File: config.mk
export PLATFORM = ihp-sg13g2
export DESIGN_NAME = pll_lock_ctrl
export DESIGN_NICKNAME = d
export VERILOG_FILES = /design/src/rtl/pll_lock_ctrl.sv
export SDC_FILE = /design/constraint.sdc
export NUM_CORES = 1
export LEC_CHECK = 0
export BUFFER_PORTS_ARGS = -buffer_cell sg13g2_buf_2
export CAP_MARGIN = 20
export CORE_MARGIN = 20
export CORE_UTILIZATION = 30
export CTS_BUF_LIST = sg13g2_buf_8
export CTS_CLUSTER_DIAMETER = 40
export DETAILED_ROUTE_END_ITERATION = 16
export GPL_TIMING_DRIVEN = 0
export PLACE_DENSITY = 0.51
export SLEW_MARGIN = 10
export SYNTH_ARGS = -nofsm -noshare
export SYNTH_HDL_FRONTEND = slang
export SYNTH_SLANG_ARGS = --single-unit
File: constraint.sdc
create_clock -name clkin1 -period 2.2 [get_ports clkin1]
set_clock_uncertainty 0.2 [all_clocks]
set_input_delay 0.11 -clock clkin1 [delete_from_list [all_inputs] [get_ports clkin1]]
set_output_delay 0.11 -clock clkin1 [all_outputs]
set_load 0.01 [all_outputs]
File: src/rtl/pll_lock_ctrl.sv
// PLL power-up/reset sequencer and lock supervisor.
// Runs on the PLL reference clock; sequences pll_pwd/pll_rst, filters lock,
// stretches the downstream system reset and retries a bounded number of times.
module pll_lock_ctrl #(
    parameter int unsigned PWD_CYCLES    = 3,
    parameter int unsigned RST_CYCLES    = 3,
    parameter int unsigned LOCK_TIMEOUT  = 2500,
    parameter int unsigned STABLE_CYCLES = 3,
    parameter int unsigned RST_STRETCH   = 16,
    parameter int unsigned MAX_RETRY     = 3
) (
    input  logic       clkin1,
    input  logic       rst,
    input  logic       lock,
    input  logic       restart_req,
    output logic       pll_pwd,
    output logic       pll_rst,
    output logic       sys_rst,
    output logic       ready,
    output logic       lock_lost,
    output logic       fail,
    output logic [1:0] retry_cnt,
    output logic [2:0] state_dbg
);

    // One shared phase counter serves PWD, RST, WAIT_LOCK timeout and STABLE stretch.
    localparam int unsigned Max01  = (PWD_CYCLES > RST_CYCLES) ? PWD_CYCLES : RST_CYCLES;
    localparam int unsigned Max23  = (LOCK_TIMEOUT > RST_STRETCH) ? LOCK_TIMEOUT : RST_STRETCH;
    localparam int unsigned CntMax = (Max01 > Max23) ? Max01 : Max23;
    localparam int unsigned CntW   = $clog2(CntMax + 1);
    localparam int unsigned StabW  = $clog2(STABLE_CYCLES + 1);

    typedef enum logic [2:0] {
        StPwd      = 3'd0,
        StRst      = 3'd1,
        StWaitLock = 3'd2,
        StStable   = 3'd3,
        StRun      = 3'd4,
        StFail     = 3'd5
    } state_e;

    state_e            state_q, state_d;
    logic [CntW-1:0]   cnt_q, cnt_d;
    logic [StabW-1:0]  stab_q, stab_d;
    logic [1:0]        retry_q, retry_d;
    logic              lost_q, lost_d;
    logic              sync1_q, sync2_q;
    logic              lock_s;
    logic              at_max_retry;

    assign lock_s       = sync2_q;
    assign at_max_retry = (retry_q == 2'(MAX_RETRY));

    // Two-flop synchronizer for the asynchronous lock input.
    always_ff @(posedge clkin1) begin
        if (rst) begin
            sync1_q <= 1'b0;
            sync2_q <= 1'b0;
        end else begin
            sync1_q <= lock;
            sync2_q <= sync1_q;
        end
    end

    // Next-state, counter and sticky-flag logic.
    always_comb begin
        state_d = state_q;
        cnt_d   = (cnt_q == CntW'(CntMax)) ? cnt_q : cnt_q + CntW'(1);
        stab_d  = '0;
        retry_d = retry_q;
        lost_d  = lost_q;

        unique case (state_q)
            StPwd: begin
                if (cnt_q == CntW'(PWD_CYCLES - 1)) state_d = StRst;
            end
            StRst: begin
                if (cnt_q == CntW'(RST_CYCLES - 1)) state_d = StWaitLock;
            end
            StWaitLock: begin
                if (lock_s) begin
                    stab_d = (stab_q == StabW'(STABLE_CYCLES)) ? stab_q : stab_q + StabW'(1);
                end
                // A filtered lock wins over a timeout on the same cycle.
                if (stab_q == StabW'(STABLE_CYCLES)) begin
                    state_d = StStable;
                end else if (cnt_q == CntW'(LOCK_TIMEOUT - 1)) begin
                    if (at_max_retry) begin
                        state_d = StFail;
                    end else begin
                        state_d = StPwd;
                        retry_d = retry_q + 2'd1;
                    end
                end
            end
            StStable: begin
                if (!lock_s) begin
                    if (at_max_retry) begin
                        state_d = StFail;
                    end else begin
                        state_d = StPwd;
                        retry_d = retry_q + 2'd1;
                    end
                end else if (cnt_q == CntW'(RST_STRETCH)) begin
                    state_d = StRun;
                    retry_d = 2'd0;
                end
            end
            StRun: begin
                // Loss of lock re-sequences without consuming a retry.
                if (!lock_s) begin
                    state_d = StPwd;
                    lost_d  = 1'b1;
                end
            end
            StFail: begin
                state_d = StFail;
            end
            default: begin
                state_d = StPwd;
            end
        endcase

        if (state_d != state_q) begin
            cnt_d  = '0;
            stab_d = '0;
        end

        if (restart_req) begin
            state_d = StPwd;
            cnt_d   = '0;
            stab_d  = '0;
            retry_d = 2'd0;
            lost_d  = 1'b0;
        end
    end

    // State, counters and registered Moore outputs decoded from the next state.
    always_ff @(posedge clkin1) begin
        if (rst) begin
            state_q   <= StPwd;
            cnt_q     <= '0;
            stab_q    <= '0;
            retry_q   <= 2'd0;
            lost_q    <= 1'b0;
            pll_pwd   <= 1'b1;
            pll_rst   <= 1'b1;
            sys_rst   <= 1'b1;
            ready     <= 1'b0;
            fail      <= 1'b0;
            state_dbg <= 3'd0;
        end else begin
            state_q   <= state_d;
            cnt_q     <= cnt_d;
            stab_q    <= stab_d;
            retry_q   <= retry_d;
            lost_q    <= lost_d;
            pll_pwd   <= (state_d == StPwd) || (state_d == StFail);
            pll_rst   <= (state_d == StPwd) || (state_d == StRst) || (state_d == StFail);
            sys_rst   <= (state_d != StRun);
            ready     <= (state_d == StRun);
            fail      <= (state_d == StFail);
            state_dbg <= state_d;
        end
    end

    assign retry_cnt = retry_q;
    assign lock_lost = lost_q;

endmodule
==> results.toml, run 1 <==
[setup_path]
r2r-end = "cnt_q[0]"
r2r-start = "cnt_q[0]"
worstSetupEndpointType = "register"
startpoint_type = "input port"
path_class = "in -> reg"
cp_max_fo = 8
critPathRequiredTime_ns = 2.03
r2r_slack_ns = 0.41
cp.arrival_ns = 1.67
reg2reg_depth = 8

[timing]
post-route-period-util_pct = 83.9
drv_fanout = 0
fin_tns_setup_ns = 0
rsz0062_at_grt = "false"
tightest_slew_ns = 0.339
fmax_ghz = 0.542
post-route-worst-setup-slack_ns = 0.354
fin_crit_ns = 1.85
setup_viol = 0
maxSlewViolCount = 0
hold_viol_final = 0
maxSlewHeadroom_pct = 86.5

[placement]
globalplace.congestion = 0.470
pre_cts_ws_ns = 0.405
io_buffers = 14
hpwl_mm = 3.16

[logic_synthesis]
synth_top_area_share_pct = 51.8
seq_area_frac_synth_pct = 51.8
synthCells = 145
yosys-top-cells-area = "dfrbpq_1 52%, and2_1 5.7%, xnor2_1 4.0%, nor2_1 3.1%, and4_2 2.6%"
yosys_warnings = 1
syn_avg_cell_area_um2 = 17.6
synth_area_leader_cell = "dfrbpq_1"
syn_area_um2 = 2550
yosys_register_bits = 27
ys.flop_type = "dfrbpq_1"
synthDistinctLibCells = 31

[power_and_ir_drop]
ir_drop_uv = 2260
p_leak_nw = 318
p_per_area_nw_per_um2 = 321

[die]
start_util_pct = 32.0
design.core.area_um2 = 7970
die_area_um2 = 17500
dieWidth_um = 132
tap_cells = 0
pin_count = 15
dieHeight_um = 132
rows = 23

[global_route]
grt_pass1_wl_mm = 6.69
grtUsageTotal_pct = 3.37
grt_pass1_vias = 1130
antenna_found_initial = 0
grt_overflow_total = 0
grt_max_degree = 9

[clock_network]
cts_resized = 0
cts_setup_buffers = 0
cts_tree = "built"
clock_latency_ns = 0.14
ctsLongestPathBuffers = 2
cts_htree_levels = 2
cts.reportedPaths.clkPinSlew_ns = 0.03
clock-root-buffer = "buf_8"
cts_buffers = 5
clock-sinks = 27
hold_buffers = 2

[finish]
area_delta_synth_final_pct = 18.8
layout_common_cells = "27 x dfrbpq_1, 27 x tiehi, 16 x and2_1"
finish.net_count = 199
num_antenna_cells = 0
drive_above_1_share_pct = 16.0

[drt]
ant_nets = 0
via_per_inst = 5.36
wl_mm = 3.95
firstDrtPassIters = 4
drtIter0Drc = 55
drc = 0
num_vias = 1039
wire_per_inst_um = 20.4

[min_path]
min_path_type = "in -> reg"
holdPathStages = 3
min_delay_worst_endpoint = "lock_lost"
worstHoldStart = "restart_req"

[job]
maxCapViolations = 0

[run_status]
status = "finished clean"
## critical path: stages
cell	delay [ns]
dlygate4sd3_1	0.36
buf_2	0.09
nor2_1	0.17
and2_1	0.13
nand3b_1	0.10
a221oi_1	0.25
buf_4	0.20
buf_1	0.15
and2_1	0.12
## metrics by stage
stage	hold slack, ns	utilization (%)	power, mW	instances	area (um2)
after detailed placement	0.0486	36.1	0.695	186	2870
final	0.0144	38.0	0.972	194	3030
after global routing	0.0295	38.0	1.00	194	3030
after global placement	0.0464	36.0	0.694	185	2870
after floorplan	-0.0372	-	0.687	171	2740
after CTS	0.0104	38.0	0.984	194	3030
## cell usage after synthesis (2+ instances only)
cell,count
a21oi_1,6
a221oi_1,2
and2_1,16
and4_2,4
dfrbpq_1,27
inv_1,6
nand2_1,8
nand2b_1,6
nand3_1,6
nand3b_1,4
nand4_1,2
nor2_1,11
nor2b_1,4
nor3_1,5
nor4_1,2
nor4_2,2
o21ai_1,6
or2_1,2
or3_1,3
or3_2,2
or4_1,2
xnor2_1,7
xor2_1,4
## logic make-up (layout without fill, tap and decap cells)
family / after synthesis / in the layout / share of synthesized area [%]
xor gates and xnor gates: 11 / 11 / 6.26
muxes: 1 / 1 / 0.711
other: 1 / 27 / 0.284
and+or+nand+nor: 81 / 81 / 32.1
AOI/OAI and AO/OA: 17 / 17 / 6.90
buffers and inverters: 7 / 30 / 1.85
DFF: 27 / 27 / 51.8
## worst max-delay path by stage
stage,startpoint,endpoint,slack [ns],depth (start not counted)
2_1_floorplan,cnt_q[0],retry_cnt[0],0.78,6
3_3_place_gp,state_q[1],cnt_q[0],0.61,7
3_5_place_dp,cnt_q[0],cnt_q[0],0.40,8
4_1_cts,rst,cnt_q[0],0.31,9
5_1_grt,rst,cnt_q[3],0.19,9
6_report,rst,cnt_q[0],0.35,9
## final cells by class
cell class                      count  area (um2)
Fill cell                         518        4940
Buffer                              1        14.5
Inverter                            6        32.7
Tie cell                           27         196
Multi-Input combinational cell    110        1170
Timing Repair Buffer               17         167
Clock buffer                        5         118
Clock inverter                      1        5.44
Sequential cell                    27        1320
## power by group
group | switching (mW) | total, mW | internal, mW
Combinational | 0.0148 | 0.0266 | 0.0117
Sequential | 0.00331 | 0.664 | 0.661
Clock | 0.111 | 0.281 | 0.169
## routing by layer
| metal | up-vias | global-route usage, % | routed length (um) |
|---|---|---|---|
| Metal1 | 596 | - | - |
| Metal2 | 427 | 8.85 | 2210 |
| Metal3 | 16 | 5.08 | 1640 |
| Metal4 | 0 | 0.0269 | 103 |
| Metal5 | - | 0 | 0 |
## sequential cells by signal, indices dropped and copies added, names as in the netlist
name and count:
cnt_q 12, pll_pwd 1, lock_lost 1, sync1_q 1, stab_q 2, sys_rst 1
ready 1, pll_rst 1, state_q 3, retry_cnt 2, lock_s 1, fail 1
(Power assumes the default switching activity.)
==> inputs of run 2 (changes only) <==
==> constraint.sdc (replaced) <==
create_clock -name clkin1 -period 1.7 [get_ports clkin1]
set_clock_uncertainty 0.2 [all_clocks]
set_input_delay 0.085 -clock clkin1 [delete_from_list [all_inputs] [get_ports clkin1]]
set_output_delay 0.085 -clock clkin1 [all_outputs]
set_load 0.01 [all_outputs]
==> results.toml, run 2 (synthesis gave the netlist of run 1 again) <==
[timing]
post-route-worst-setup-slack_ns = 0.132
whs_ns = 0.0586
setup_viol = 0
fin_crit_ns = 1.57
rsz0062_at_grt = "false"
tightest_slew_ns = 0.276
drv_fanout = 0
maxSlewHeadroom_pct = 89.0
post-route-period-util_pct = 92.2
hold_viol_final = 0
maxSlewViolCount = 0
fmax_ghz = 0.638

[setup_path]
reg2reg_depth = 8
r2r_slack_ns = 0.13
r2r-end = "cnt_q[0]"
worstSetupEndpointType = "register"
critPathLaunch = "state_q[1]"
path_class = "reg -> reg"
crit_end = "cnt_q[0]"
cp.depth = 8
crit_path_top_delay_cell = "dfrbpq_1"
cp_max_fo = 8
cp.arrival_ns = 1.39
critPathRequiredTime_ns = 1.53
crit_path_cell_trace = "nor2b_2 -> nand2_1 -> a21oi_2 -> nor2b_1 -> a221oi_1 -> buf_4 -> buf_2 -> and2_1"
crit_buf_inv = 2
cpPeakStageDelay_ns = 0.26
startpoint_type = "register"
path_delay_family = "simple AND/OR/NAND/NOR gates"
r2r-start = "state_q[1]"

[finish]
top_regs = "cnt_q: 12 flops, state_q: 3 flops"
largest_reg_flops = 12
fillers = 512
regMostFlops = "cnt_q"
drive_above_1_share_pct = 18.1
finish.net_count = 204
finalNonFillerCells = 199
final_area_um2 = 3090
num_antenna_cells = 0
final_common_cell = "tiehi"
area_delta_synth_final_pct = 21.0
layout_common_cells = "27 x tiehi, 24 x dfrbpq_1, 16 x and2_1"

[power_and_ir_drop]
p_comb_share_pct = 3.0
p_sw_mw = 0.170
clock_power_share_pct = 28.9
p_leak_nw = 316
ir_drop_uv = 2970
intPower_mw = 1.09
p_sw_share_pct = 13.4
p_per_area_nw_per_um2 = 409
total_power_mw = 1.26
seq_power_share_pct = 68.1

[clock_network]
ctsLongestPathBuffers = 2
clock_latency_ns = 0.14
cts_tree = "built"
cts_buffers = 5
cts.reportedPaths.clkPinSlew_ns = 0.03
cts_htree_levels = 2
clock-root-buffer = "buf_8"
clock-sinks = 27

[drt]
ant_nets = 0
drc = 0
wire_per_inst_um = 20.3
wl_mm = 4.05
num_vias = 1063
drtIter0Drc = 37
firstDrtPassIters = 4
via_per_inst = 5.34

[min_path]
min_path_type = "reg -> reg"
holdPathStages = 1
worstHoldStart = "sync1_q"

[die]
dieWidth_um = 132
start_util_pct = 32.0
pin_count = 15
tap_cells = 0
rows = 23
design.core.area_um2 = 7970
dieHeight_um = 132
die_area_um2 = 17500

[global_route]
grt_overflow_total = 0
grt_pass1_vias = 1131
grtUsageTotal_pct = 3.40
grt_max_degree = 9
antenna_found_initial = 0
grt_pass1_wl_mm = 6.73

[job]
maxCapViolations = 0

[placement]
globalplace.congestion = 0.470
pre_cts_ws_ns = -0.0955
hpwl_mm = 3.16
dpl.cell_count = 186
place_area_um2 = 2870
io_buffers = 14

[run_status]
status = "finished clean"
-- run 2: power groups by stage --
stage	clock [mW]	combinational (mW)	sequential (mW)
final	0.364	0.0378	0.861
after global routing	0.397	0.0435	0.860
after CTS	0.380	0.0367	0.859
after detailed placement	0	0.0315	0.867
after global placement	0	0.0304	0.867
after floorplan	0	0.0232	0.866
-- run 2: worst min-delay path by stage --
stage / to
after global routing: lock_s
after global placement: sync1_q
final: lock_s
after floorplan: lock_s
after CTS: lock_s
after detailed placement: sync1_q
-- run 2: timing repair --
action                                  CTS  global route
setup buffers                             1             3
pin swaps                                 0             2
hold buffers                              3             0
endpoints found under the setup margin    8            10
hold endpoints to repair                  5             0
resized for setup                         1             4
-- run 2: area by class of cell --
| type | instances | area, um2 | area share, % |
|---|---|---|---|
| Clock inverter | 1 | 5.44 | 0.176 |
| Tie cell | 27 | 196 | 6.35 |
| Clock buffer | 5 | 118 | 3.82 |
| Buffer | 1 | 14.5 | 0.470 |
| Multi-Input combinational cell | 110 | 1180 | 38.2 |
| Inverter | 6 | 32.7 | 1.06 |
| Sequential cell | 27 | 1330 | 43.0 |
| Timing Repair Buffer | 22 | 214 | 6.94 |
-- run 2: metrics by stage --
| step | utilization [%] | setup TNS (ns) |
|---|---|---|
| 6_report | 38.7 | 0 |
| 5_1_grt | 38.7 | 0 |
| 4_1_cts | 38.3 | 0 |
| 3_5_place_dp | 36.1 | -0.720 |
| 3_3_place_gp | 36.0 | 0 |
| 2_1_floorplan | - | 0 |
-- run 2: layer usage --
layer   track usage [%]  vias up  part of all wire, %  routed length (um)
Metal1                -      607                    -                   -
Metal2             8.85      448                   57                2310
Metal3             5.18        8                   41                1670
Metal4           0.0269        0                  1.6                  66
Metal5                0        -                    0                   0
==> inputs of run 3 (changes only) <==
--- a/config.mk
+++ b/config.mk
@@ -13,6 +13,7 @@
 export CTS_CLUSTER_DIAMETER = 40
 export DETAILED_ROUTE_END_ITERATION = 16
 export GPL_TIMING_DRIVEN = 0
+export MAX_ROUTING_LAYER = Metal4
 export PLACE_DENSITY = 0.51
 export SLEW_MARGIN = 10
 export SYNTH_ARGS = -nofsm -noshare
==> results.toml, run 3 (synthesis gave the netlist of run 1 again) <==
[setup_path]
path_class = "reg -> reg"
path_delay_family = "simple AND/OR/NAND/NOR gates"
r2r_slack_ns = 0.13
cp.arrival_ns = 1.39
worstSetupEndpointType = "register"
r2r-end = "cnt_q[0]"
crit_path_top_delay_cell = "dfrbpq_1"
startpoint_type = "register"
crit_buf_inv = 2
critPathLaunch = "cnt_q[2]"
cpPeakStageDelay_ns = 0.22
r2r-start = "cnt_q[2]"
critPathRequiredTime_ns = 1.53
reg2reg_depth = 8
crit_path_cell_trace = "or3_2 -> nor4_2 -> nor3_2 -> o21ai_1 -> a221oi_1 -> buf_4 -> buf_2 -> and2_1"
cp_max_fo = 8

[global_route]
grtUsageTotal_pct = 4.72
grt_max_degree = 9
grt_pass1_vias = 1146
grt_overflow_total = 0
grt_pass1_wl_mm = 6.71
antenna_found_initial = 0

[finish]
finish.net_count = 204
layout_common_cells = "27 x tiehi, 24 x dfrbpq_1, 16 x and2_1"
fillers = 512
drive_above_1_share_pct = 18.1
num_antenna_cells = 0
area_delta_synth_final_pct = 21.0
largest_reg_flops = 12
regMostFlops = "cnt_q"
final_common_cell = "tiehi"
top_regs = "cnt_q: 12 flops, state_q: 3 flops"
final_core_util_pct = 38.7
final_area_um2 = 3090

[min_path]
min_delay_worst_endpoint = "lock_s"
worstHoldStart = "sync1_q"
holdPathStages = 1
min_path_type = "reg -> reg"

[clock_network]
cts_tree = "built"
ctsLongestPathBuffers = 2
clock-root-buffer = "buf_8"
clock_latency_ns = 0.14
cts_htree_levels = 2
clock-sinks = 27
cts.reportedPaths.clkPinSlew_ns = 0.03
cts_buffers = 5

[timing]
fin_crit_ns = 1.57
maxSlewViolCount = 0
fin_tns_setup_ns = 0
fmax_ghz = 0.639
setup_viol = 0
drv_fanout = 0
post-route-worst-setup-slack_ns = 0.135
hold_viol_final = 0
maxSlewHeadroom_pct = 89.0
rsz0062_at_grt = "false"
tightest_slew_ns = 0.275
post-route-period-util_pct = 92.1

[drt]
drtIter0Drc = 41
num_vias = 1049
wl_mm = 4.07
wire_per_inst_um = 20.5
drc = 0
firstDrtPassIters = 4
ant_nets = 0
via_per_inst = 5.27

[placement]
globalplace.congestion = 0.577
place_area_um2 = 2870
pre_cts_ws_ns = -0.0955
io_buffers = 14
hpwl_mm = 3.16

[power_and_ir_drop]
p_leak_nw = 316
p_per_area_nw_per_um2 = 409
p_sw_mw = 0.168
seq_power_share_pct = 68.2
p_comb_share_pct = 3.0
p_sw_share_pct = 13.4
intPower_mw = 1.09
clock_power_share_pct = 28.8
ir_drop_uv = 2970

[die]
dieWidth_um = 132
start_util_pct = 32.0
dieHeight_um = 132
die_area_um2 = 17500
tap_cells = 0
pin_count = 15
rows = 23
design.core.area_um2 = 7970

[run_status]
status = "finished clean"

[job]
maxCapViolations = 0
[run 3: cell counts in the layout (fill, tap and decap cells not counted)]
Identical to the previous run, type by type.
[run 3: how the worst max path moves through the flow]
stage                    to  depth (start not counted)
2_1_floorplan  retry_cnt[0]                          6
3_3_place_gp       cnt_q[0]                          7
3_5_place_dp       cnt_q[0]                          8
4_1_cts            cnt_q[0]                          9
5_1_grt            cnt_q[3]                          8
6_report           cnt_q[0]                          8
[run 3: through the flow]
stage / hold WS, ns / total power, mW / instances
global route: 0.0703 / 1.30 / 199
CTS: 0.0621 / 1.28 / 196
floorplan: -0.0622 / 0.889 / 171
finish: 0.0586 / 1.26 / 199
global placement: 0.0214 / 0.898 / 185
detailed placement: 0.0236 / 0.899 / 186
[run 3: worst register-to-register path, stage by stage (launching register included)]
cell      delay [ns]
dfrbpq_1        0.22
or3_2           0.20
nor4_2          0.22
nor3_2          0.09
o21ai_1         0.10
a221oi_1        0.13
buf_4           0.11
buf_2           0.11
and2_1          0.08
[run 3: timing repair]
action                                  4_1_cts  5_1_grt
setup buffers                                 1        3
hold buffers                                  3        0
endpoints found under the setup margin        8       10
hold endpoints to repair                      5        0
pin swaps                                     0        2
gates resized for setup                       1        4
[run 3: layout make-up]
type	count	area, um2	area share, %
buffer	1	14.5	0.470
clock buffer	5	118	3.82
timing repair buffer	22	214	6.94
tie	27	196	6.35
sequential	27	1330	43.0
clock inverter	1	5.44	0.176
multi-input combinational	110	1180	38.2
inverter	6	32.7	1.06
[run 3: power groups by stage]
stage	Sequential, mW	Combinational, mW	Clock, mW
2_1_floorplan	0.866	0.0232	0
3_3_place_gp	0.867	0.0304	0
3_5_place_dp	0.867	0.0315	0
4_1_cts	0.859	0.0367	0.380
5_1_grt	0.860	0.0435	0.397
6_report	0.861	0.0377	0.363
[run 3: routing by layer]
metal | track usage, % | routed length, um | share of wire, % | up-vias
Metal1 | - | - | - | 607
Metal2 | 8.80 | 2320 | 57 | 429
Metal3 | 5.18 | 1660 | 41 | 13
Metal4 | 0.0269 | 94 | 2.3 | 0
Metal5 | - | 0 | 0 | -
